===== src/rtl/scan_move_sequencer.sv =====
// Expands a scan-step request into the cube-move sequence that parks the next sticker
// under the colour sensors, issues it to the motor driver, then waits a settle time.
module scan_move_sequencer #(
    parameter int SETTLE_CYCLES = 2500000,
    parameter int NUM_STEPS     = 49
) (
    input  logic       clock,
    input  logic       reset,
    input  logic       send_setup_moves,
    input  logic [5:0] counter,
    output logic       move_valid,
    output logic [4:0] move,
    input  logic       move_ready,
    input  logic       motor_done,
    output logic       color_sensor_stable,
    output logic       busy,
    output logic       overrun
);

    localparam int CNT_W = (SETTLE_CYCLES > 1) ? $clog2(SETTLE_CYCLES) : 1;
    localparam logic [CNT_W-1:0] CNT_LAST = CNT_W'(SETTLE_CYCLES - 1);

    // {face[2:0], dir[1:0]}: P suffix is counter-clockwise, 2 suffix is a half turn
    localparam logic [4:0] MV_U  = 5'd0,  MV_UP = 5'd1;
    localparam logic [4:0] MV_L  = 5'd4,  MV_LP = 5'd5,  MV_L2 = 5'd6;
    localparam logic [4:0] MV_F  = 5'd8,  MV_FP = 5'd9,  MV_F2 = 5'd10;
    localparam logic [4:0] MV_R  = 5'd12, MV_RP = 5'd13, MV_R2 = 5'd14;
    localparam logic [4:0] MV_B  = 5'd16, MV_BP = 5'd17, MV_B2 = 5'd18;

    typedef enum logic [2:0] {IDLE, LOAD, ISSUE, WAIT_DONE, SETTLE, READY} state_t;

    state_t           state;
    logic [5:0]       k_reg;
    logic [3:0]       len;
    logic [3:0]       ptr;
    logic [CNT_W-1:0] cnt;

    function automatic logic [29:0] pack6(input logic [4:0] m0, input logic [4:0] m1,
                                          input logic [4:0] m2, input logic [4:0] m3,
                                          input logic [4:0] m4, input logic [4:0] m5);
        return {m5, m4, m3, m2, m1, m0};
    endfunction

    function automatic logic [4:0] pick(input logic [29:0] row, input logic [3:0] idx);
        case (idx)
            4'd0:    return row[4:0];
            4'd1:    return row[9:5];
            4'd2:    return row[14:10];
            4'd3:    return row[19:15];
            4'd4:    return row[24:20];
            4'd5:    return row[29:25];
            default: return 5'd0;
        endcase
    endfunction

    // Setup b: corners 0..5, edges 6..11
    function automatic logic [2:0] setup_len(input logic [3:0] b);
        case (b)
            4'd1, 4'd2, 4'd3, 4'd4, 4'd5: return 3'd2;
            4'd7, 4'd8, 4'd9, 4'd10:      return 3'd6;
            4'd11:                        return 3'd4;
            default:                      return 3'd0;
        endcase
    endfunction

    function automatic logic [29:0] setup_row(input logic [3:0] b);
        case (b)
            4'd1:    return pack6(MV_F,  MV_BP, 5'd0,  5'd0,  5'd0,  5'd0);
            4'd2:    return pack6(MV_LP, MV_R,  5'd0,  5'd0,  5'd0,  5'd0);
            4'd3:    return pack6(MV_FP, MV_B,  5'd0,  5'd0,  5'd0,  5'd0);
            4'd4:    return pack6(MV_L,  MV_RP, 5'd0,  5'd0,  5'd0,  5'd0);
            4'd5:    return pack6(MV_L2, MV_R2, 5'd0,  5'd0,  5'd0,  5'd0);
            4'd7:    return pack6(MV_F,  MV_BP, MV_L,  MV_U,  MV_F,  MV_BP);
            4'd8:    return pack6(MV_LP, MV_R,  MV_F,  MV_UP, MV_LP, MV_R);
            4'd9:    return pack6(MV_FP, MV_B,  MV_R,  MV_U,  MV_FP, MV_B);
            4'd10:   return pack6(MV_L,  MV_RP, MV_BP, MV_U,  MV_L,  MV_RP);
            4'd11:   return pack6(MV_R2, MV_L2, MV_F2, MV_B2, 5'd0,  5'd0);
            default: return 30'd0;
        endcase
    endfunction

    // Undo of setup b: reversed and inverted; opposite-face pairs commute, so each pair
    // keeps its written order
    function automatic logic [29:0] undo_row(input logic [3:0] b);
        case (b)
            4'd1:    return pack6(MV_FP, MV_B,  5'd0,  5'd0,  5'd0,  5'd0);
            4'd2:    return pack6(MV_L,  MV_RP, 5'd0,  5'd0,  5'd0,  5'd0);
            4'd3:    return pack6(MV_F,  MV_BP, 5'd0,  5'd0,  5'd0,  5'd0);
            4'd4:    return pack6(MV_LP, MV_R,  5'd0,  5'd0,  5'd0,  5'd0);
            4'd5:    return pack6(MV_L2, MV_R2, 5'd0,  5'd0,  5'd0,  5'd0);
            4'd7:    return pack6(MV_FP, MV_B,  MV_UP, MV_LP, MV_FP, MV_B);
            4'd8:    return pack6(MV_L,  MV_RP, MV_U,  MV_FP, MV_L,  MV_RP);
            4'd9:    return pack6(MV_F,  MV_BP, MV_UP, MV_RP, MV_F,  MV_BP);
            4'd10:   return pack6(MV_LP, MV_R,  MV_UP, MV_B,  MV_LP, MV_R);
            4'd11:   return pack6(MV_F2, MV_B2, MV_R2, MV_L2, 5'd0,  5'd0);
            default: return 30'd0;
        endcase
    endfunction

    function automatic logic [3:0] seq_len(input logic [5:0] k);
        logic [3:0] b;
        b = k[5:2];
        if (k == 6'd0 || int'(k) >= NUM_STEPS)
            return 4'd0;
        else if (k[1:0] != 2'd0)
            return 4'd1;
        else
            return 4'd1 + {1'b0, setup_len(b - 4'd1)} + {1'b0, setup_len(b)};
    endfunction

    // Step 4b: U, undo of setup b-1, then setup b
    function automatic logic [4:0] seq_move(input logic [5:0] k, input logic [3:0] p);
        logic [3:0] b;
        logic [3:0] i;
        logic [3:0] li;
        b  = k[5:2];
        i  = p - 4'd1;
        li = {1'b0, setup_len(b - 4'd1)};
        if (p == 4'd0)
            return MV_U;
        else if (i < li)
            return pick(undo_row(b - 4'd1), i);
        else
            return pick(setup_row(b), i - li);
    endfunction

    always_ff @(posedge clock) begin
        if (reset) begin
            state               <= IDLE;
            move_valid          <= 1'b0;
            move                <= 5'd0;
            color_sensor_stable <= 1'b0;
            busy                <= 1'b0;
            overrun             <= 1'b0;
            k_reg               <= 6'd0;
            len                 <= 4'd0;
            ptr                 <= 4'd0;
            cnt                 <= '0;
        end else begin
            if (send_setup_moves && state != IDLE && state != READY)
                overrun <= 1'b1;
            case (state)
                IDLE, READY: begin
                    if (send_setup_moves) begin
                        k_reg               <= counter;
                        len                 <= seq_len(counter);
                        color_sensor_stable <= 1'b0;
                        busy                <= 1'b1;
                        state               <= LOAD;
                    end
                end
                LOAD: begin
                    ptr <= 4'd0;
                    if (len == 4'd0) begin
                        cnt   <= '0;
                        state <= SETTLE;
                    end else begin
                        move_valid <= 1'b1;
                        move       <= seq_move(k_reg, 4'd0);
                        state      <= ISSUE;
                    end
                end
                ISSUE: begin
                    if (move_ready) begin
                        move_valid <= 1'b0;
                        state      <= WAIT_DONE;
                    end
                end
                WAIT_DONE: begin
                    if (motor_done) begin
                        if (ptr == len - 4'd1) begin
                            // The done cycle itself counts as the first settle cycle
                            if (SETTLE_CYCLES == 1) begin
                                color_sensor_stable <= 1'b1;
                                busy                <= 1'b0;
                                state               <= READY;
                            end else begin
                                cnt   <= CNT_W'(1);
                                state <= SETTLE;
                            end
                        end else begin
                            ptr        <= ptr + 4'd1;
                            move       <= seq_move(k_reg, ptr + 4'd1);
                            move_valid <= 1'b1;
                            state      <= ISSUE;
                        end
                    end
                end
                SETTLE: begin
                    if (cnt == CNT_LAST) begin
                        color_sensor_stable <= 1'b1;
                        busy                <= 1'b0;
                        state               <= READY;
                    end else begin
                        cnt <= cnt + CNT_W'(1);
                    end
                end
                default: state <= IDLE;
            endcase
        end
    end

endmodule


===== config.mk =====
export PLATFORM = asap7
export DESIGN_NAME = scan_move_sequencer
export DESIGN_NICKNAME = d
export VERILOG_FILES = /design/src/rtl/scan_move_sequencer.sv
export SDC_FILE = /design/constraint.sdc
export NUM_CORES = 1
export LEC_CHECK = 0
export BUFFER_PORTS_ARGS = -buffer_cell BUFx2_ASAP7_75t_R
export CORE_UTILIZATION = 30
export CORNER = TC
export CTS_CLUSTER_SIZE = 25
export DETAILED_ROUTE_END_ITERATION = 16
export PLACE_DENSITY = 0.57
export SETUP_SLACK_MARGIN = 30.0
export SLEW_MARGIN = 20
export SYNTH_ARGS = -nofsm -noshare
export SYNTH_HDL_FRONTEND = slang
export SYNTH_SLANG_ARGS = --single-unit

===== constraint.sdc =====
# times in ps, capacitances in fF
create_clock -name clock -period 510 [get_ports clock]
set_input_delay 25.5 -clock clock [delete_from_list [all_inputs] [get_ports clock]]
set_output_delay 25.5 -clock clock [all_outputs]
set_load 0.5 [all_outputs]

# Word level (Yosys, flattened, before mapping)
# Memories as Yosys holds them, arrays and structs flattened. A register that Yosys moved wholly into a read port is not among the register bits.
# Cells that the tools add are included.
# op_classes
add_sub_neg,9
n_lt_le_gt_ge,2
eq_ne,27
muxes,52
n_reduce_logical,23
# op_table
cell,n
two-way mux 22 bit,4
case mux 22 bit (3 select lines),1
two-way mux 3 bit,20
case mux 5 bit (6 select lines),2
two-way mux 5 bit,5
two-way mux 4 bit,6
"adder 22 x 1 -> 22 bit, second input constant",1
"equality test 22 bit, second input constant",1
"!= test 2 bit, second input constant",9
"equality test 4 x 2 -> 1 bit, second input constant",4
"equality test 4 x 3 -> 1 bit, second input constant",4
logical NOT 4 bit,4
"subtractor 4 x 1 -> 4 bit, second input constant",4
case mux 3 bit (5 select lines),1
case mux 5 bit (2 select lines),1
AND reduction 5 bit,2
nonzero test 3 bit,3
"equality test 4 x 1 -> 1 bit, second input constant",2
two-way mux 1 bit,8
case mux 4 bit (2 select lines),1
AND reduction 4 bit,2
"equality test 3 x 2 -> 1 bit, second input constant",2
"equality test 3 bit, second input constant",2
"greater-or-equal comparator 6 bit, second input constant",1
18 further kinds,23
# word_totals
register_bits,48
romBits,880
inputBits,11
out_inout_bits,9
elab_cells,128
mem_count,5
# memory_table
name,depth,word_bits,rd,rd_ports_with_merged_regs,write_ports,line,rtl
(no name shown),16,25,1,0,0,85,case (b)
(no name shown),16,24,1,1,0,67,case (b)
(no name shown),16,2,1,0,0,58,case (b)
(no name shown),16,2,1,0,0,58,
(no name shown),16,2,1,0,0,58,

# Depth between registers and ports, before layout
# Gate-level depths: netlist of run 1.
# logic_depth
word_depth,14
depth_mapped,12
mapped_depth_nobuf,10

# Worst setup path after synthesis of run 1
# No wires, ideal clock.
# synth_timing
path_kind,register -> register
from,register cnt[0]
to,register cnt[21]
setup_ps,20.2
arrival_time_ps,374.7
required_time_ps,489.8
path_slack_ps,115.1
path_stages_with_launch,9
path_buffers,1
period_less_slack_ps,394.9
cell_sequence,DFFHQNx1 > OR5x1 > OR3x1 > OR3x1 > OR4x1 > BUFx6f > OR4x1 > OAI21x1 > AND3x2
# synth_via
elab_chain_len,3
elab_cells_between_ends,6
cone_classes,add/sub: 1; eq/ne: 2; mux: 2; reduce/logical: 1
# synth_rtl
item,line,rtl
"start, declared",36,logic [CNT_W-1:0] cnt;
"start signal, assigned",195,cnt <= cnt + CNT_W'(1);
adder 22 x 1 -> 22 bit / equality test 22 bit (equally long branches),"195, 190",
two-way mux 22 bit / != test 2 bit (equally long branches),n/a,
case mux 22 bit (3 select lines) / AND reduction 5 bit (equally long branches),n/a,
# Parallel ways exist; a longest one is shown, timed or not. The select of a mux whose other input is x is not followed.
# A chain may end at the register's enable or synchronous reset.

# Worst setup path after layout of run 1
# Same ends and word-level chain as after synthesis.

==> results.cfg, run 1 <==
[status]
outcome = finished clean

[die]
dieArea_um2 = 243.8
die_x_um = 15.61
start_util = 0.3039
row_count = 50
core_um2 = 183.0
pin_count = 20
die_h_um = 15.61

[place]
gp_congestion = 0.5657
portBuffers = 19
dp_hpwl_um = 778.5

[yosys]
netlist_top_cells_area = DFFHQNx1 32%, OA211x2 6.1%, OR3x1 5.5%, OAI21x1 5.2%, AO21x1 4.2%
synth_fa_ha_area_frac = 0.003671
synth_top_cell_by_area = DFFHQNx1
yosysTopAreaCellShare = 0.3199
postSynthAreaPerCell_um2 = 0.1228
ys_ff_latch = 61
synth_compound_area_frac = 0.2677
syn_inst = 453
ys_seq_area_frac = 0.3199
synth_xor_area_frac = 0.02884
yosys.area_share.simple = 0.3010
synth_comb_area_leader = simple AND/OR/NAND/NOR gates
synth-warning-count = 1
synth_cell_types = 33
synth.net_count = 465
netlist_area_um2 = 55.61

[critical_path]
critPathCaptureType = flop
path_max_fanout = 10
crit_type = flop to flop
cpMaxStageDelayCell = DFFHQNx1
rrSetupSlack_ps = 92
max_stage_delay_ps = 76
crit_chain = OR5x1 > OR3x1 > OR3x1 > OR4x1 > OR4x1 > OAI21x1 > AND3x2
r2r-start = cnt[0]
setup.worst_path.start_class = flop
worst_r2r_endpoint = cnt[21]
cp.required_ps = 563
critPathArrivalTime_ps = 471
reg2reg_depth = 7

[power]
power.switching_mw = 0.2565
p_leak_nw = 53.69
vdd.ir_drop.worst_v = 0.002391
p_clk_frac = 0.222
p_seq_frac = 0.324
p_int_mw = 0.3831
p_sw_frac = 0.4010
power_mw = 0.6397
p_comb_frac = 0.454
cellPowerDensity_mw_per_mm2 = 10530

[global_routing]
grt_pass1_vias = 3679
grt_pass1_wl_mm = 1.708
overflow = 0
grt_usage = 0.05341
grt_max_degree = 43

[flow_run]
maxCapViolCount = 0

[clocking]
clk_pin_slew_ps = 24
clk_root_buffer_cell = BUFx4
max-clock-path-buffers = 2
worstSkewPairLatency_ps = 64
cts_tree = done
clock-sinks = 61
cts_made_buffers = 9
htree_levels = 3

[sta]
worst-slew-pin-transition_ps = 119.5
fmax_mhz = 2391
slew_headroom = 0.6265
clock_skew_ps = 4.750
layout_min_cycle_time_ps = 418.2
setup_violations = 0
final-hold-violation-count = 0
period_share = 0.8200
fin_tns_setup_ps = 0
maxSlewViolCount = 0
rsz0062_at_grt = no

[worst_hold_path]
min_path_cells = 4
worstHoldStart = send_setup_moves
hold_path_class = primary input to flop
min_to = overrun

[final_layout]
layout_commonest_cell = DFFHQNx1
fillCellCount = 888
drive_gt1_frac = 0.2974
syn_to_final_growth_pct = 9.282
layout.nets = 471
layout_common_cells = 61 x DFFHQNx1, 47 x INVx1, 35 x OR3x1
diodes = 0

[drt]
dr_wl_m4_um = 64
drt-pass1-iter-count = 5
drt_iter0_markers = 100
drc = 0
antenna_left = 0
wl_m2_um = 421
wirelength_mm = 1.043
viasPerCell = 7.012
dr_wl_m3_um = 527
avgRoutedWirePerCell_um = 1.849
vias = 3955
[logic make-up after synthesis]
family | count (synthesis)
DFF | 61
buffers and inverters | 78
adders and majority gates | 1
xor gates and xnor gates | 10
AOI/OAI and AO/OA | 129
and+or+nand+nor | 174
[worst max-delay path by stage]
stage                start  endpoint  slack [ps]  cells past startpoint
finish              cnt[0]   cnt[21]          92                      7
global placement    cnt[0]   cnt[21]          97                      7
global route        cnt[0]   cnt[21]          80                      7
CTS                 cnt[0]   cnt[21]          94                      7
detailed placement  cnt[0]   cnt[21]          92                      7
floorplan           cnt[0]   cnt[21]         115                      8
[layout make-up]
type / instances / area (um2) / share of cell area
Multi-Input combinational cell: 314 / 33.43 / 0.5501
Clock inverter: 5 / 0.7582 / 0.01248
Clock buffer: 11 / 1.793 / 0.02951
Sequential cell: 61 / 17.79 / 0.2927
Inverter: 47 / 2.056 / 0.03383
Timing Repair Buffer: 26 / 2.027 / 0.03335
Tap cell: 100 / 2.916 / 0.04798
[critical path, delay by kind of cell (launching register included)]
| kind | cells | cell delay, ps |
|---|---|---|
| AO/OA/AOI/OAI | 1 | 15 |
| flip-flops | 1 | 76 |
| AND/OR/NAND/NOR | 6 | 313 |
[Yosys cell counts]
| library cell | count |
|---|---|
| OR2x2 | 13 |
| AO32x1 | 2 |
| AND4x1 | 16 |
| NOR2x1 | 8 |
| OR3x1 | 35 |
| AND3x1 | 19 |
| XNOR2x2 | 5 |
| OAI21x1 | 25 |
| OR5x1 | 10 |
| OA21x2 | 17 |
| AOI211x1 | 4 |
| OAI22x1 | 5 |
| AO21x1 | 27 |
| AND2x2 | 23 |
| AOI21x1 | 12 |
| NOR3x1 | 5 |
| AO22x1 | 1 |
| OA211x2 | 29 |
| AND3x2 | 1 |
| NAND3x1 | 3 |
| XOR2x2 | 5 |
| BUFx2 | 30 |
| NAND2x1 | 17 |
| DFFHQNx1 | 61 |
| BUFx6f | 1 |
| AO221x1 | 2 |
| AND5x1 | 3 |
| FAx1 | 1 |
| AOI221x1 | 1 |
| OA31x2 | 3 |
| INVx1 | 47 |
| OR4x1 | 21 |
| AOI22x1 | 1 |
[power by group through the flow]
stage               logic [mW]  registers (mW)  clock network (mW)
floorplan                0.288           0.197                   0
global placement         0.288           0.214                   0
detailed placement       0.291           0.214                   0
CTS                      0.292           0.207               0.144
global route             0.305           0.210               0.149
finish                   0.291           0.207               0.142
[layer usage]
layer | track usage | share of wire | vias to the layer above
M5 | 0.01975 | 0.029 | 0
M7 | 0 | 0 | -
M6 | 0 | 0 | 0
M3 | 0.1069 | 0.51 | 168
M4 | 0.01803 | 0.061 | 26
M2 | 0.1155 | 0.40 | 2108
M1 | - | - | 1653
[repair_timing]
item                                    in CTS  in global routing
resized for setup                            0                  0
setup buffers                                0                  0
endpoints found under the setup margin       0                  0
endpoints found under the hold margin        4                  0
hold buffers                                 2                  0
[stage by stage]
step | util | worst slack [ps] | area [um2] | hold WS [ps] | cells
3_3_place_gp | 0.3174 | 96.78 | 58.07 | 53.21 | 546
6_report | 0.3321 | 91.82 | 60.77 | 6.215 | 564
3_5_place_dp | 0.3174 | 91.68 | 58.07 | 53.77 | 546
2_1_floorplan | - | 115.1 | 55.61 | 47.73 | 453
5_1_grt | 0.3321 | 80.19 | 60.77 | 4.288 | 564
4_1_cts | 0.3321 | 93.69 | 60.77 | 3.926 | 564
(Power assumes the default switching activity.)
==> inputs of run 2 (changes only) <==
Settings changed: PLACE_DENSITY 0.57 to 0.59.
Clock period 510 ps to 381 ps, I/O delays scaled along.
==> run 2 against run 1 <==
Net effect:
- non-clock buffer count increased by 46
- global-route usage increased by 0.057 points
- via count increased by 7.4%
- critical path depth increased by 3
- count of clock-buffer cells in the layout increased by 1
- routed wire length increased by 3.9%
- clock power increased by 51%
- design area increased by 7.7%
- register-to-register slack got worse by 59 ps
- utilization increased by 2.6 points
- critical endpoint is now move[0]
==> results.cfg, run 2 (synthesized netlist as in run 1, its figures left out) <==
[critical_path]
critPathCaptureType = flop
critPathArrivalTime_ps = 401
path_max_fanout = 11
cp.required_ps = 433
max_stage_delay_ps = 67
cp_top_family = simple AND/OR/NAND/NOR gates
critPathBufInv = 0
crit_chain = AND3x1 > AOI21x1 > AND2x2 > FAx1 > XOR2x2 > OR2x6 > OR4x1 > NAND3x1 > OR5x1 > AO21x1
setup.worst_path.start_class = flop
crit_type = flop to flop
cpMaxStageDelayCell = DFFHQNx1

[final_layout]
multiInputGateArea_um2 = 33.55
layout.nets = 517
drive_gt1_frac = 0.3745
finalNonFillerCells = 610
fillCellCount = 875
diodes = 0
syn_to_final_growth_pct = 17.70
finalInstanceArea_um2 = 65.45
layout_commonest_cell = DFFHQNx1
regArea_um2 = 17.83
layout_common_cells = 58 x DFFHQNx1, 45 x INVx1, 43 x BUFx3

[clocking]
clk_root_buffer_cell = BUFx4
max-clock-path-buffers = 2
cts_tree = done
htree_levels = 3
worstSkewPairLatency_ps = 64
cts_made_buffers = 9
clock-sinks = 61
clk_pin_slew_ps = 26

[drt]
vias = 4248
antenna_left = 0
drc = 0
avgRoutedWirePerCell_um = 1.777
viasPerCell = 6.964
drt_iter0_markers = 132
wirelength_mm = 1.084
drt-pass1-iter-count = 4

[sta]
final-hold-violation-count = 0
maxSlewViolCount = 0
setup_violations = 0
clock_skew_ps = 4.811
period_share = 0.9138
rsz0062_at_grt = yes
fmax_mhz = 2872
worst-slew-pin-transition_ps = 79.67
slew_headroom = 0.7510
layout_min_cycle_time_ps = 348.1

[global_routing]
overflow = 0
grt_pass1_vias = 3818
grt_pass1_wl_mm = 1.749
grt_max_degree = 31
grt_usage = 0.05398

[place]
dp.cells = 566
dp_hpwl_um = 795.2
portBuffers = 19
placed_area_um2 = 59.84
gp_congestion = 0.5676

[die]
dieArea_um2 = 243.8
pin_count = 20
core_um2 = 183.0
die_h_um = 15.61
die_x_um = 15.61
start_util = 0.3039
row_count = 50

[power]
p_leak_nw = 62.71
cellPowerDensity_mw_per_mm2 = 14440
power_mw = 0.9449
vdd.ir_drop.worst_v = 0.002951

[worst_hold_path]
hold_path_class = primary input to flop

[flow_run]
maxCapViolCount = 0

[status]
outcome = finished clean
run 2: cell count changes in the layout (fill, tap and decap cells not counted), moves of 2 or more:
cell | before | now
DFFHQNx1 | 61 | 58
INVx2 | 0 | 2
BUFx2 | 21 | 25
DFFHQNx2 | 0 | 3
INVx1 | 47 | 45
BUFx3 | 4 | 43
run 2: where the power goes:
| group | switching [mW] | internal (mW) |
|---|---|---|
| Combinational | 0.251 | 0.219 |
| Sequential | 0.0203 | 0.241 |
| Clock | 0.0869 | 0.128 |
run 2: area by class of cell:
| cell class | count | area share |
|---|---|---|
| clock buffers | 12 | 0.03408 |
| multi-input cells | 314 | 0.5126 |
| repair buffers | 72 | 0.09445 |
| flip-flops and latches | 61 | 0.2724 |
| inverters | 47 | 0.03186 |
| well taps | 100 | 0.04455 |
| clock inverters | 4 | 0.01002 |
run 2: worst paths after layout:
check	depth (start not counted)	start	end	slack (ps)
min	5	counter[2]	len[2]	7
max reg2reg	10	k_reg[3]	move[0]	33
min reg2reg	1	move[2]	move[2]	53
max	10	k_reg[3]	move[0]	33
run 2: tightest hold or removal path: stages:
cell	delay (ps)
BUFx2	20
NOR2x1	11
OR4x1	15
OA21x2	17
NOR2x1	8
run 2: layer usage:
layer  vias up  wire length [um]  part of all wire  GRT usage
M7           -                 0                 0          0
M6           0                 0                 0          0
M5           0                34             0.031    0.02025
M4          26                66             0.061    0.01497
M3         212               547              0.50     0.1084
M2        2266               435              0.40     0.1190
M1        1744                 -                 -          -
run 2: timing repair:
| item | 4_1_cts | 5_1_grt |
|---|---|---|
| pin swaps | 1 | 6 |
| hold endpoints to repair | 8 | 0 |
| setup buffers | 5 | 16 |
| gates resized for setup | 4 | 8 |
| gates cloned | 0 | 1 |
| hold buffers | 6 | 0 |
| setup endpoints to repair | 8 | 12 |
run 2: through the flow:
step	setup TNS (ps)	utilization	worst slack [ps]	hold WS [ps]
2_1_floorplan	-17.04	-	-10.17	41.28
3_3_place_gp	0	0.3270	19.03	52.93
5_1_grt	0	0.3577	23.10	5.150
4_1_cts	0	0.3483	24.26	5.370
6_report	0	0.3577	32.85	7.364
3_5_place_dp	0	0.3270	16.06	52.98
